==> config.mk <==
export PLATFORM = ihp-sg13g2
export DESIGN_NAME = fp_result_queue
export DESIGN_NICKNAME = d
export VERILOG_FILES = /design/src/rtl/fp_result_queue.sv
export SDC_FILE = /design/constraint.sdc
export NUM_CORES = 1
export LEC_CHECK = 0
export BUFFER_PORTS_ARGS = -buffer_cell sg13g2_buf_4
export CAP_MARGIN = 20
export CORE_AREA = 35 35 202 205
export DETAILED_ROUTE_END_ITERATION = 8
export DIE_AREA = 0 0 237 240
export PLACE_DENSITY = 0.73
export SYNTH_ARGS = -nofsm -noshare
export SYNTH_HDL_FRONTEND = slang
export SYNTH_SLANG_ARGS = --single-unit
==> constraint.sdc <==
create_clock -name clk -period 1.18 [get_ports clk]
set_input_delay 0.118 -clock clk [delete_from_list [all_inputs] [get_ports clk]]
set_output_delay 0.118 -clock clk [all_outputs]
set_load 0.02 [all_outputs]
==> src/rtl/fp_result_queue.sv <==
`default_nettype none
// ============================================================================
// Module      : fp_result_queue
// Description : In-order result buffer behind fp_adder. Captures each result
//               pulse together with its flags and precision mode, provides
//               backpressure through in_ready, presents entries first-word-
//               fall-through on a valid/ready port, and keeps a software-
//               clearable sticky OR of all accepted exception flags.
// Revision    : 1.0 - initial release
// ============================================================================
module fp_result_queue #(
    parameter int DEPTH  = 4,   // power of two, >= 2
    parameter int DATA_W = 32,
    parameter int FLAG_W = 5
) (
    input  logic                         clk,
    input  logic                         rst_n,
    // producer side (fp_adder)
    input  logic                         in_valid,
    input  logic [DATA_W-1:0]            in_result,
    input  logic [FLAG_W-1:0]            in_flags,
    input  logic                         in_mode_fp,
    output logic                         in_ready,
    // consumer side
    output logic                         out_valid,
    input  logic                         out_ready,
    output logic [DATA_W-1:0]            out_result,
    output logic [FLAG_W-1:0]            out_flags,
    output logic                         out_mode_fp,
    // status
    output logic [FLAG_W-1:0]            sticky_flags,
    input  logic                         sticky_clr,
    output logic [$clog2(DEPTH+1)-1:0]   count,
    output logic                         overflow_err
);

    localparam int PTR_W = $clog2(DEPTH);
    localparam int CNT_W = $clog2(DEPTH + 1);
    localparam int ENT_W = 1 + FLAG_W + DATA_W;   // {mode, flags, result}
    localparam logic [CNT_W-1:0] C_DEPTH = CNT_W'(DEPTH);
    localparam logic [CNT_W-1:0] C_ONE   = CNT_W'(1);
    localparam logic [PTR_W-1:0] C_PINC  = PTR_W'(1);

    logic [ENT_W-1:0]  r_mem [DEPTH];
    logic [PTR_W-1:0]  r_wr_ptr;
    logic [PTR_W-1:0]  r_rd_ptr;
    logic [CNT_W-1:0]  r_count;
    logic [FLAG_W-1:0] r_sticky;
    logic              r_overflow;

    logic              w_push;
    logic              w_pop;
    logic [DATA_W-1:0] w_store_result;
    logic [ENT_W-1:0]  w_entry;
    logic [ENT_W-1:0]  w_head;

    // Handshake qualification; both sides depend only on registered count,
    // so there is no combinational path from in_valid to out_valid.
    assign in_ready  = (r_count != C_DEPTH);
    assign out_valid = (r_count != '0);
    assign w_push    = in_valid & in_ready;
    assign w_pop     = out_valid & out_ready;

    // Half-precision results only carry the low 16 bits; the upper half is
    // forced to zero so stale adder bits never reach the consumer.
    generate
        if (DATA_W > 16) begin : g_half_zero
            assign w_store_result = in_mode_fp ? in_result
                                               : {{(DATA_W-16){1'b0}}, in_result[15:0]};
        end else begin : g_half_pass
            assign w_store_result = in_result;
        end
    endgenerate

    assign w_entry = {in_mode_fp, in_flags, w_store_result};
    assign w_head  = r_mem[r_rd_ptr];

    // Head is presented directly from storage; outputs read zero when empty.
    assign out_result  = out_valid ? w_head[DATA_W-1:0]              : '0;
    assign out_flags   = out_valid ? w_head[DATA_W +: FLAG_W]        : '0;
    assign out_mode_fp = out_valid ? w_head[ENT_W-1]                 : 1'b0;

    assign count        = r_count;
    assign sticky_flags = r_sticky;
    assign overflow_err = r_overflow;

    // Storage, pointers and occupancy; pointers wrap naturally (DEPTH is 2^n).
    always_ff @(posedge clk or negedge rst_n) begin
        if (!rst_n) begin
            for (int i = 0; i < DEPTH; i++) begin
                r_mem[i] <= '0;
            end
            r_wr_ptr <= '0;
            r_rd_ptr <= '0;
            r_count  <= '0;
        end else begin
            if (w_push) begin
                r_mem[r_wr_ptr] <= w_entry;
                r_wr_ptr        <= r_wr_ptr + C_PINC;
            end
            if (w_pop) begin
                r_rd_ptr <= r_rd_ptr + C_PINC;
            end
            case ({w_push, w_pop})
                2'b10:   r_count <= r_count + C_ONE;
                2'b01:   r_count <= r_count - C_ONE;
                default: r_count <= r_count;
            endcase
        end
    end

    // Sticky exception accumulator: a clear coinciding with a push keeps
    // only the new result's flags.
    always_ff @(posedge clk or negedge rst_n) begin
        if (!rst_n) begin
            r_sticky <= '0;
        end else if (sticky_clr && w_push) begin
            r_sticky <= in_flags;
        end else if (sticky_clr) begin
            r_sticky <= '0;
        end else if (w_push) begin
            r_sticky <= r_sticky | in_flags;
        end
    end

    // Overflow: a result offered while full is dropped and latched until reset.
    always_ff @(posedge clk or negedge rst_n) begin
        if (!rst_n) begin
            r_overflow <= 1'b0;
        end else if (in_valid && !in_ready) begin
            r_overflow <= 1'b1;
        end
    end

endmodule
`default_nettype wire

; Word-level counts from Yosys, hierarchy flattened
; Cells that the tools add are included.
[totals]
regBits = 165
input_bits = 43
output_inout_bits = 49
word_cells = 45
[op_classes]
add_sub_neg = 4
magnitude_cmp = 3
n_eq_ne = 3
muxes = 14
bitwise_logic = 5
n_reduce_logical = 7
[ops]
columns = operator, n
row1 = bitwise mux 152 bit, 1
row2 = 2-to-1 mux 38 bit, 3
row3 = binary-select mux 38 bit (select 2 bit), 1
row4 = demux 38 bit (select 2 bit), 1
row5 = 2-to-1 mux 32 bit, 2
row6 = 2-to-1 mux 5 bit, 4
row7 = greater-or-equal comparator 3 bit (second input constant), 2
row8 = NOT 2 -> 3 bit, 2
row9 = case mux 3 bit (2 select lines), 1
row10 = nonzero test 3 bit, 2
row11 = OR 5 bit, 1
row12 = adder 2 x 1 -> 2 bit (second input constant), 2
row13 = adder 3 x 1 -> 3 bit (second input constant), 1
row14 = logical AND 1 bit, 3
row15 = less-than comparator 3 x 1 -> 1 bit (second input constant), 1
row16 = inequality test 3 bit (second input constant), 1
row17 = subtractor 3 x 1 -> 3 bit (second input constant), 1
row18 = bitwise AND 1 bit, 2
row19 = == test 2 x 1 -> 1 bit (second input constant), 1
row20 = == test 2 bit (second input constant), 1
row21 = nonzero test 2 bit, 1
row22 = logical NOT 1 bit, 1
row23 = 2-to-1 mux 1 bit, 1

; Longest topological paths before layout
[logic_depth]
depth_word = 6
depth_mapped = 8
depth_no_buf = 4

; Worst setup path before layout
; OpenSTA, ideal clock, no wires.
[synth_timing]
path_kind = register -> register
from = reg r_count[0], in the netlist count[0]
to = reg r_mem[144] (netlist bit)
arrival_time_ns = 1.041
path_slack_ns = 0.018
stages_incl_launch_ff = 9
cell_sequence = dfrbpq_1 > buf_8 > nor2_2 > and2_1 > buf_4 > nor4_2 > buf_8 > buf_8 > mux2_1
[synth_between]
elab_chain_cells = 2
[synth_lines]
columns = element, line
row1 = "start, declared", 47  ; logic [CNT_W-1:0] r_count;
row2 = "start signal, assigned", 105  ; 2'b10: r_count <= r_count + C_ONE;
row3 = "start signal, assigned", 106  ; 2'b01: r_count <= r_count - C_ONE;
row4 = "start signal, assigned", 107  ; default: r_count <= r_count;
row5 = inequality test 3 bit, 59  ; assign in_ready = (r_count != C_DEPTH);
row6 = bitwise AND 1 bit, 61  ; assign w_push = in_valid & in_ready;
row7 = "end signal, assigned by index", 98  ; r_mem[r_wr_ptr] <= w_entry;
row8 = "end, declared", 44  ; logic [ENT_W-1:0] r_mem [DEPTH];
; Every way passes these cells.
; A chain may end at the register's enable or synchronous reset.

; Final worst setup path
[layout_timing]
from = reg r_rd_ptr[0]
to = out out_result[30]
[layout_between]
elab_chain_cells = 5
[layout_lines]
columns = element, line
row1 = "start, declared", 46  ; logic [PTR_W-1:0] r_rd_ptr;
row2 = "start signal, assigned", 102  ; r_rd_ptr <= r_rd_ptr + C_PINC;
row3 = NOT 2 -> 3 bit (implied by the code), 76  ; assign w_head = r_mem[r_rd_ptr];
row4 = binary-select mux 38 bit (select 2 bit), 76
row5 = 2-to-1 mux 38 bit (implied by the code) (2 in series), 76
row6 = 2-to-1 mux 32 bit, 79  ; assign out_result = out_valid ? w_head[DATA_W-1:0] : '0;
row7 = "end, declared", 27  ; output logic [DATA_W-1:0] out_result,
; Every way passes these cells. The select of a mux whose other input is x is not followed.

==> qor.yml <==
htree_levels: 5
netlist_instances: 565
slew_headroom_pct: 90.66
io_pins: 92
crit_type: "reg2out"
finalCritPeriodShare_pct: 113.0
skew_ns: 0.006067
cp-startpoint: "r_rd_ptr[0]$_DFFE_PN0P_"
yosysWarnings: 1
synth_flop_cell: "dfrbpq_1"
die-area_mm2: 0.05688
endpoint_kind: "primary output"
crit_fanout: 7
dr_total_vias: 5226
firstDrtPassIters: 4
crit_chain: "buf_16 > buf_16 > mux4_1 > nor2b_2 > buf_8"
final_cells: 823
cts.sinks: 165
tns_ns: -4.685
rows: 44
grt_usage_pct: 6.353
crit_slowest_cell: "mux4_1"
core_mm2: 0.02770
worstMarginPinSlew_ns: 0.2342
grt_pass1_wl_mm: 41.31
die_height_um: 240
ys_top_cells_by_area: "dfrbpq_1 (59%), mux2_1 (14%), mux4_1 (11%), nand2_1 (3.6%), o21ai_1 (3.3%)"
status: "complete, but fails checks"
p_comb_share_pct: 37.4
switchingPower_mw: 6.706
peakVddDrop_v: 0.01879
avgViaCountPerCell: 6.350
leakage_nw: 767.1
rsz0062_at_grt: "true"
synth_area_mm2: 0.01372
fmax_ghz: 0.7499
synth-seq-cells: 165
drc: 0
drv_fanout: 1
grt_max_degree: 17
ant_nets: 0
drv_cap: 0
slew_violations: 0
reg2reg_from: "count[2]$_DFFE_PN0P_"
hold_viol: 0
setup_viol: 38
clockPowerShare_pct: 20.4
die_x_um: 237
taps: 0
synthToLayoutAreaGrowth_pct: 37.57
path_clk_slew_ns: 0.02
drive_above_1_share_pct: 30.62
antennaDiodeCount: 0
setup_ws_ns: -0.1535
finalPower_mw: 28.90
num-nets-final: 863
gp_congestion: 0.5308
mostFrequentLayoutCell: "dfrbpq_1"
max_stage_delay_ns: 0.22
synth_top_cell_by_area: "dfrbpq_1"
fillerInstances: 1117
post_dp_cell_area_mm2: 0.01554
ctsLongestPathBuffers: 3
root_buffer: "buf_8"
wl_per_cell_um: 33.52
grt_overflow: 0
grt_pass1_vias: 5666
p_int_mw: 22.19
period_needed_ns: 1.334
insertion_delay_ns: 0.38
p_per_area_mw_per_mm2: 1531
yosysSeqAreaShare_pct: 58.92
cpMostUsedCell: "buf_16"
drt_iter0_markers: 223
syn_area_per_cell_um2: 24.28
critical_path_arrival_ns: 1.22
failed_checks: "fanout limit, setup timing"
p_sw_share_pct: 23.20
min_path_type: "in2async"
dpl.cell_count: 708
cts_made_buffers: 49
routed_wl_mm: 27.59
start_util_pct: 49.52
cp.required_ns: 1.06
antenna_found_initial: 0
power_frac_seq_pct: 42.2
io_buffers: 91
final_cell_mix: "dfrbpq_1 (161), mux2_1 (104), buf_8 (83), buf_4 (76), nand2_1 (68)"
dp_hpwl_mm: 19.77
critPathLaunchType: "register"
final_cell_area_mm2: 0.01887
syn-num-nets: 608
synth_top_area_share_pct: 58.92
ys_types: 26
cts_tree: "built"
-- through the flow --
step,setup WS [ns],utilization (%),hold slack [ns]
floorplan,0.01773,-,0.2150
global placement,0.08481,56.11,0.2714
detailed placement,0.04563,56.11,0.2751
CTS,-0.1862,66.05,0.04259
global route,-0.2371,68.13,0.03790
finish,-0.1535,68.13,0.05380
-- layout make-up --
| class | count | area (um2) | share of cell area (%) |
|---|---|---|---|
| flip-flops and latches | 165 | 8090 | 42.87 |
| multi-input cells | 337 | 5200 | 27.55 |
| repair buffers | 248 | 3935 | 20.85 |
| clock buffers | 49 | 1504 | 7.970 |
| inverters | 19 | 116.1 | 0.6153 |
| clock inverters | 5 | 27.22 | 0.1442 |
-- worst max-delay path: cells and delay by family, from the launching register on --
family,cells,cell delay [ns]
buf+inv,3,0.27
mux,1,0.22
flops,1,0.21
simple gates,1,0.14
-- path summary, 6_finish.rpt --
check                           slack [ns]                     end  depth (start not counted)
min in group clk                      0.28   r_mem[23]$_DFFE_PN0P_                          2
worst min-delay path                  0.05  r_mem[125]$_DFFE_PN0P_                          2
worst min register to register        0.28   r_mem[23]$_DFFE_PN0P_                          2
worst max register to register        0.02  r_mem[131]$_DFFE_PN0P_                          8
max in group asynchronous             0.72   r_mem[24]$_DFFE_PN0P_                          3
worst max-delay path                 -0.15          out_result[30]                          5
-- layer usage --
layer / GRT usage [%] / vias to the layer above / routed length (um)
Metal1: - / 2673 / -
Metal2: 15.80 / 2464 / 15080
Metal3: 10.13 / 89 / 12050
Metal4: 0 / 0 / 458
Metal5: 0 / - / 0
-- cell usage after synthesis (2+ instances only) --
library cell and number:
nand3b_1 2, dfrbpq_1 165, mux2_1 104, buf_1 15
mux4_1 38, a22oi_1 2, a21oi_1 2, buf_4 2
nor2_2 2, buf_8 5, xor2_1 2, a21o_1 9
xnor2_1 3, buf_2 22, nor2_1 2, inv_1 19
o21ai_1 50, nand3_1 2, nand2_1 68, nor2b_1 45
-- logic make-up (layout without fill, tap and decap cells) --
family	Yosys count	after routing	share of synthesized area, %
buf+inv	63	321	4.074
simple gates	127	127	7.737
compound gates	63	63	4.430
mux	142	142	24.31
flops	165	165	58.92
xor+xnor	5	5	0.5290
-- sequential cells by signal (all words and copies together), names as in the netlist --
register      cells
r_rd_ptr          2
count             3
sticky_flags      5
overflow_err      1
r_mem           152
r_wr_ptr          2
-- power groups by stage --
stage	Clock [mW]	Sequential, mW	Combinational (mW)
global route	6.15	12.4	11.5
CTS	5.90	12.2	9.94
detailed placement	0	12.2	8.56
finish	5.89	12.2	10.8
global placement	0	12.1	8.44
floorplan	0	11.9	5.70
-- repair_timing --
action                                  4_1_cts  5_1_grt
pin swaps                                     2        5
endpoints found under the setup margin       40      121
endpoints found under the hold margin       139        0
hold buffers                                 42        0
gates resized for setup                      80       60
setup buffers                                 6       14
(Power assumes the default switching activity.)
